===== config.mk =====
export PLATFORM = ihp-sg13g2
export DESIGN_NAME = hcf_iterative_unit
export DESIGN_NICKNAME = d
export VERILOG_FILES = /design/src/rtl/hcf_pkg.sv /design/src/rtl/hcf_step.sv /design/src/rtl/hcf_iterative_unit.sv
export SDC_FILE = /design/constraint.sdc
export NUM_CORES = 1
export LEC_CHECK = 0
export ABC_AREA = 1
export BUFFER_PORTS_ARGS = -buffer_cell sg13g2_buf_2
export CAP_MARGIN = 0
export CELL_PAD_IN_SITES_DETAIL_PLACEMENT = 0
export CELL_PAD_IN_SITES_GLOBAL_PLACEMENT = 2
export CORE_MARGIN = 20
export CORE_UTILIZATION = 40
export DETAILED_ROUTE_END_ITERATION = 12
export PLACE_DENSITY = 0.9
export SKIP_CTS_REPAIR_TIMING = 1
export SLEW_MARGIN = 20
export SYNTH_ARGS = -nofsm -noshare
export SYNTH_HDL_FRONTEND = slang
export SYNTH_SLANG_ARGS = --single-unit

===== constraint.sdc =====
create_clock -name clk -period 5.11 [get_ports clk]
set_clock_uncertainty 0.2 [all_clocks]
set_input_delay 1.022 -clock clk [delete_from_list [all_inputs] [get_ports clk]]
set_output_delay 1.022 -clock clk [all_outputs]
set_load 0.005 [all_outputs]

===== src/rtl/hcf_pkg.sv =====
// Shared definitions for the iterative HCF (GCD) execution unit.
// The state encoding, ALU opcode and default width live here so every file agrees on them.
package hcf_pkg;

  typedef enum logic [1:0] {
    IDLE = 2'd0,
    CALC = 2'd1,
    DONE = 2'd2
  } hcf_state_e;

  localparam logic [3:0] ALU_OP_HCF = 4'b1001;
  localparam int         HCF_WIDTH  = 32;

endpackage


===== src/rtl/hcf_step.sv =====
// One binary-GCD (Stein) iteration: purely combinational next-state for a, b and k.
// The caller registers the outputs; finish/final_value report termination.
module hcf_step
  import hcf_pkg::*;
#(
  parameter int WIDTH = HCF_WIDTH,
  parameter int KW    = $clog2(WIDTH + 1)
) (
  input  logic [WIDTH-1:0] a,
  input  logic [WIDTH-1:0] b,
  input  logic [KW-1:0]    k,
  output logic [WIDTH-1:0] next_a,
  output logic [WIDTH-1:0] next_b,
  output logic [KW-1:0]    next_k,
  output logic             finish,
  output logic [WIDTH-1:0] final_value
);

  logic             w_a_even;
  logic             w_b_even;
  logic [WIDTH-1:0] w_a_minus_b;
  logic [WIDTH-1:0] w_b_minus_a;

  assign w_a_even    = ~a[0];
  assign w_b_even    = ~b[0];
  assign w_a_minus_b = a - b;
  assign w_b_minus_a = b - a;

  // Branch order matters: the odd/odd subtraction is only reached with a, b nonzero,
  // and the comparison picks the operand that cannot underflow.
  always_comb begin
    next_a      = a;
    next_b      = b;
    next_k      = k;
    finish      = 1'b0;
    final_value = '0;
    if (a == '0) begin
      finish      = 1'b1;
      final_value = b << k;
    end else if (b == '0) begin
      finish      = 1'b1;
      final_value = a << k;
    end else if (w_a_even && w_b_even) begin
      next_a = a >> 1;
      next_b = b >> 1;
      next_k = k + KW'(1);
    end else if (w_a_even) begin
      next_a = a >> 1;
    end else if (w_b_even) begin
      next_b = b >> 1;
    end else if (a >= b) begin
      next_a = w_a_minus_b >> 1;
    end else begin
      next_b = w_b_minus_a >> 1;
    end
  end

endmodule


===== src/rtl/hcf_iterative_unit.sv =====
// Multi-cycle HCF unit: accepts an operand pair, runs one Stein step per clock,
// and holds the result on a valid/ready response channel until it is taken.
module hcf_iterative_unit
  import hcf_pkg::*;
#(
  parameter int WIDTH = HCF_WIDTH,
  parameter int KW    = $clog2(WIDTH + 1)
) (
  input  logic             clk,
  input  logic             rst,
  input  logic             in_valid,
  output logic             in_ready,
  input  logic [WIDTH-1:0] in1,
  input  logic [WIDTH-1:0] in2,
  output logic             out_valid,
  input  logic             out_ready,
  output logic [WIDTH-1:0] alu_result,
  output logic             zero_flag,
  output logic             busy
);

  hcf_state_e       r_state;
  logic [WIDTH-1:0] r_a;
  logic [WIDTH-1:0] r_b;
  logic [KW-1:0]    r_k;
  logic [WIDTH-1:0] r_result;
  logic             r_zero;
  logic             r_out_valid;
  logic             r_busy;

  logic [WIDTH-1:0] w_next_a;
  logic [WIDTH-1:0] w_next_b;
  logic [KW-1:0]    w_next_k;
  logic             w_finish;
  logic [WIDTH-1:0] w_final;

  hcf_step #(
    .WIDTH(WIDTH),
    .KW   (KW)
  ) u_step (
    .a          (r_a),
    .b          (r_b),
    .k          (r_k),
    .next_a     (w_next_a),
    .next_b     (w_next_b),
    .next_k     (w_next_k),
    .finish     (w_finish),
    .final_value(w_final)
  );

  always_ff @(posedge clk or posedge rst) begin
    if (rst) begin
      r_state     <= IDLE;
      r_a         <= '0;
      r_b         <= '0;
      r_k         <= '0;
      r_result    <= '0;
      r_zero      <= 1'b1;
      r_out_valid <= 1'b0;
      r_busy      <= 1'b0;
    end else begin
      case (r_state)
        IDLE: begin
          if (in_valid) begin
            r_a     <= in1;
            r_b     <= in2;
            r_k     <= '0;
            r_busy  <= 1'b1;
            r_state <= CALC;
          end
        end
        CALC: begin
          if (w_finish) begin
            r_result    <= w_final;
            r_zero      <= (w_final == '0);
            r_out_valid <= 1'b1;
            r_state     <= DONE;
          end else begin
            r_a <= w_next_a;
            r_b <= w_next_b;
            r_k <= w_next_k;
          end
        end
        DONE: begin
          // No accept here: the next request waits for the IDLE cycle that follows.
          if (out_ready) begin
            r_out_valid <= 1'b0;
            r_busy      <= 1'b0;
            r_state     <= IDLE;
          end
        end
        default: begin
          r_out_valid <= 1'b0;
          r_busy      <= 1'b0;
          r_state     <= IDLE;
        end
      endcase
    end
  end

  assign in_ready   = (r_state == IDLE);
  assign out_valid  = r_out_valid;
  assign busy       = r_busy;
  assign alu_result = r_result;
  assign zero_flag  = r_zero;

endmodule

# After elaboration in Yosys (flattened, before gate mapping)

Cells that the tools add are included.

Input port bits: 68
RAM bits: 0
Register bits: 107
Memories kept: 0
Output and inout port bits: 36
Logic and storage cells: 85
Bits in latches: 0
ROM bits: 0

Muxes and demuxes: 37
Bitwise operators: 4
Shift-type cells: 2
Eq/ne operators: 13
Div/mod/pow operators: 0
Reduce and logical (&&, ||, !) cells: 15
Add/subtract/negate cells: 3
$lt $le $gt $ge: 1
Multipliers: 0

Operator list:

| operator            | number |
|---|---|
| $mux 32             | 18 |
| $pmux 32 s2         | 2 |
| $logic_not 32->1    | 3 |
| $shl 32x6->32       | 2 |
| $sub 32x32->32      | 2 |
| $ge 32x32->1        | 1 |
| $mux 6              | 5 |
| $reduce_and 7->1    | 2 |
| $pmux 6 s2          | 1 |
| $reduce_and 6->1    | 2 |
| $ne 2x2->1 const B  | 5 |
| $reduce_and 3->1    | 3 |
| $ne 4x3->1 const B  | 2 |
| $add 6x1->6 const B | 1 |
| $mux 2              | 3 |
| $pmux 1 s3          | 2 |
| $pmux 2 s3          | 1 |
| $mux 1              | 5 |
| $reduce_and 5->1    | 1 |
| $ne 2x1->1 const B  | 2 |
| $ne 4x2->1 const B  | 1 |
| $not 1->1           | 4 |
| $ne 3x2->1 const B  | 1 |
| $eq 2x1->1 const B  | 1 |
| other kinds (5)     | 5 |

# Depth between registers and ports, before layout

Depth in word-level cells: 9
Gate-level depth with buffers: 24
Gate-level depth less buffers: 22

# Modules after synthesis

From an unflattened synthesis, not the netlist that was laid out.

Cell total of the unflattened synthesis: 2386
Area, all modules: 26175.4 um^2

By module, submodules not included:

| module             | seq. area each (um^2) | instances | cells an instance | area each (um^2) |
|---|---|---|---|---|
| hcf_step           | 0.0                   | 1         | 1887              | 16825.8 |
| hcf_iterative_unit | 5241.8                | 1         | 499               | 9349.6 |

# Least setup slack after synthesis

OpenSTA, ideal clock, no wires.

Path type: input -> register
Start: input port in_valid
End: register r_b[28]
Library setup time: 0.117 ns
Slack: 2.984 ns
Path buffers: 1
Cell stages on the path: 11
Data arrival time: 1.809 ns
Cells stage by stage: inv_1 nand2_1 inv_1 nor2_1 nand2_1 a21oi_1 inv_1 a21oi_2 buf_4 nand2_1 nand2_1

Word-level cells in the longest chain between the ends: 2

RTL lines:

| item                       | RTL line                 | RTL |
|---|---|---|
| start, declared            | hcf_iterative_unit.sv:11 | `input logic in_valid,` |
| $ne 2x2->1 (no line)       | n/a                      |  |
| $reduce_and 7->1 (no line) | n/a                      |  |
| end signal, assigned       | hcf_iterative_unit.sv:66 | `r_b <= in2;` |
| end signal, assigned       | hcf_iterative_unit.sv:80 | `r_b <= w_next_b;` |
| end, declared              | hcf_iterative_unit.sv:24 | `logic [WIDTH-1:0] r_b;` |

Every way passes these cells.
A chain may end at the register's enable or synchronous reset.

# Worst setup path after layout

Start: register r_a[15]
End: register r_a[19]

Word-level cells in the longest chain between the ends: 9
Elaborated cells between the ends (all ways): 16

RTL lines:

| item                   | RTL line                 | RTL |
|---|---|---|
| start, declared        | hcf_iterative_unit.sv:23 | `logic [WIDTH-1:0] r_a;` |
| start signal, assigned | hcf_iterative_unit.sv:65 | `r_a <= in1;` |
| start signal, assigned | hcf_iterative_unit.sv:79 | `r_a <= w_next_a;` |
| $sub 32x32->32         | hcf_step.sv:26           | `assign w_a_minus_b = a - b;` |
| $mux 32                | hcf_step.sv:51           | `end else if (a >= b) begin` |
| $mux 32                | hcf_step.sv:49           | `end else if (w_b_even) begin` |
| $mux 32                | hcf_step.sv:47           | `end else if (w_a_even) begin` |
| $mux 32                | hcf_step.sv:43           | `end else if (w_a_even && w_b_even) begin` |
| $mux 32                | hcf_step.sv:40           | `end else if (b == '0) begin` |
| $mux 32                | hcf_step.sv:37           | `if (a == '0) begin` |
| $mux 32                | hcf_iterative_unit.sv:73 | `if (w_finish) begin` |
| $pmux 32 s2            | hcf_iterative_unit.sv:62 | `case (r_state)` |

Parallel ways exist; a longest one is shown, timed or not. The select of a mux whose other input is x is not followed.

==> impl_metrics.toml <==
[status]
outcome = "finished with violations"
violations = "max-fanout violations"

[finish]
area_delta_synth_final_pct = 2.89
layout-drive-gt1-share_pct = 13.4
stdcell_count = 2300
final_common_cell = "nand2_1"
mostFrequentLayoutCells = "nand2_1, o21ai_1, inv_1, a21oi_1, buf_1"
n_antenna_cell = 0
postLayoutCellArea_um2 = 24200
final_nets = 2365
fillCellCount = 3946

[clock_network]
cts.sinks = 107
clk_pin_slew_ns = 0.03
clockBufferDepth = 2
cts_tree = "done"
insertion_delay_ns = 0.31
cts-root-buf = "buf_8"
cts_buffers = 17
cts_max_level = 4

[setup_path]
cp.required_ns = 5.10
worstSetupEndpoint = "r_a[19]"
end_kind = "register"
r2r_start = "r_a[15]"
r2r-end = "r_a[19]"
crit_start = "r_a[15]"
path_buf_inv = 4
cp-start-kind = "register"
crit_chain = "inv_2 > nand2_1 > nand2_1 > nor2_2 > nand2_1 > nand2_1 > nand2_1 > nand2b_1 > a21oi_1 > nand2_2 > nand2_2 > nand2_2 > nand2_2 > nand2_2 > o21ai_1 > buf_2 > buf_1 > buf_1 > nand2_1 > nand2_2"
cp.arrival_ns = 2.96
crit_family = "simple AND/OR/NAND/NOR gates"
r2r.worst_path.cells = 20
r2r_slack_ns = 2.13
critPathMaxFanout = 8
cp_slowest_stage_delay_ns = 0.47
crit_type = "register to register"
crit_cells = 20
crit_slowest_cell = "o21ai_1"

[sta]
setup_slack_ns = 2.13
slew_headroom_pct = 77.1
fin_crit_ns = 2.98
worst_pin_slew_ns = 0.573
rsz0062_at_grt = "no"
report.final.slew_viol_count = 0
fin_crit_sh_pct = 58.3
tns_ns = 0
max_freq_mhz = 336
setup-violations-final = 0
hold_viol_final = 0
drv_fanout = 1

[logic_synthesis]
yosys_warnings = 1
synth_area_leaders = "dfrbpq_1, nand2_1, o21ai_1"
netlist_area_um2 = 23500
synthCells = 2192
ys_ff_latch = 107
synth_top_area_share_pct = 22.3
synth-seq-area-share_pct = 22.3
syn_nets = 2260
synth.avg_cell_area_um2 = 10.7
synth_comb_area_leader = "simple AND/OR/NAND/NOR gates"
synth_compound_area_share_pct = 18.0
synthSimpleGateAreaFrac_pct = 39.1
synthMuxAreaShare_pct = 1.85
synth-xor-area-share_pct = 3.95
synth_cell_types = 33
yosysTopAreaCell = "dfrbpq_1"

[detailed_routing]
dr_wl_metal4_mm = 3.15
totalWireLength_mm = 66.4
route.detailed.drc = 0
drtPass1Iterations = 5
metal2_length_mm = 33.5
vias = 14400
ant_nets = 0
drtIter0Drc = 893
vias_per_cell = 6.26
wl_per_cell_um = 28.9
dr_wl_metal3_mm = 29.7

[global_route]
grt_pass1_vias = 14200
grt.total_usage_pct = 10.8
grt.overflow.total = 0
grt_pass1_wl_mm = 100
grt_max_degree = 17
antenna_found_initial = 0

[floorplanning]
core_um2 = 57600
initial_core_util_pct = 40.8
die_x_um = 282
dieArea_um2 = 79800
io_pins = 104
nWellTaps = 0
fp.dieH_um = 282
num_rows = 63

[flow_run]
maxCapViolations = 0

[placed_design]
io_buffers = 103
gp_congestion = 0.511
post-place-ws_ns = 2.15
dp_hpwl_mm = 56.6
place_area_um2 = 23400
placed_cells = 2278

[hold_path]
hp-class = "register to register"
[worst register-to-register path, delay by kind of cell (launching register included)]
kind	cells	stage delay (ns)
DFF	1	0.27
and+or+nand+nor	14	1.07
buffers and inverters	4	0.67
AOI/OAI and AO/OA	2	0.63
[through the flow]
| stage | hold WS (ns) | utilization [%] |
|---|---|---|
| CTS | 0.0976 | 42.0 |
| global placement | 0.0820 | 40.7 |
| detailed placement | 0.0873 | 40.7 |
| global route | 0.112 | 42.0 |
| floorplan | 0.0737 | - |
| finish | 0.0928 | 42.0 |
[state kept, by name (all words and copies together) (netlist names)]
register    flops
r_k             6
alu_result     32
r_state         2
out_valid       1
busy            1
zero_flag       1
r_a            32
r_b            32
[logic make-up (layout without fill, tap and decap cells)]
kind of cell,after synthesis,count (layout)
buf+inv,389,497
xor+xnor,64,64
simple gates,1152,1152
flops,107,107
compound gates,456,456
mux,24,24
[layout make-up]
class | instances | area (µm²) | share of cell area (%)
flip-flops and latches | 107 | 5240 | 21.7
inverters | 217 | 1340 | 5.56
repair buffers | 258 | 2060 | 8.52
clock inverters | 5 | 27.2 | 0.112
clock buffers | 17 | 749 | 3.10
multi-input cells | 1696 | 14800 | 61.1
[metal layers]
| metal | GRT usage [%] | share of wire [%] |
|---|---|---|
| Metal2 | 26.8 | 50 |
| Metal3 | 17.3 | 45 |
| Metal4 | 0.199 | 4.7 |
| Metal5 | 0 | 0.17 |
[cells in the mapped netlist]
library cell / number
a21o_1: 14
a21oi_1: 169
a21oi_2: 1
a221oi_1: 4
a22oi_1: 5
and2_1: 16
buf_1: 64
buf_16: 2
buf_2: 35
buf_4: 43
buf_8: 28
dfrbpq_1: 107
inv_1: 167
inv_2: 34
inv_4: 14
inv_8: 2
mux2_1: 24
nand2_1: 712
nand2_2: 114
nand2b_1: 28
nand2b_2: 1
nand3_1: 84
nand3b_1: 1
nand4_1: 11
nor2_1: 144
nor2_2: 19
nor2b_1: 4
nor2b_2: 2
nor3_1: 8
nor4_1: 8
o21ai_1: 263
xnor2_1: 55
xor2_1: 9
[worst min-delay path by stage]
stage	start	end	slack [ns]	depth (start not counted)
after CTS	alu_result[11]	alu_result[11]	0.1	2
after global routing	alu_result[3]	alu_result[3]	0.11	2
after detailed placement	alu_result[11]	alu_result[11]	0.09	2
after floorplan	alu_result[10]	alu_result[10]	0.07	2
after global placement	alu_result[11]	alu_result[11]	0.08	2
final	alu_result[8]	alu_result[8]	0.09	2
Power is not shown: default switching activity piles up to over one toggle a cycle in this logic, so the estimate is an artifact.
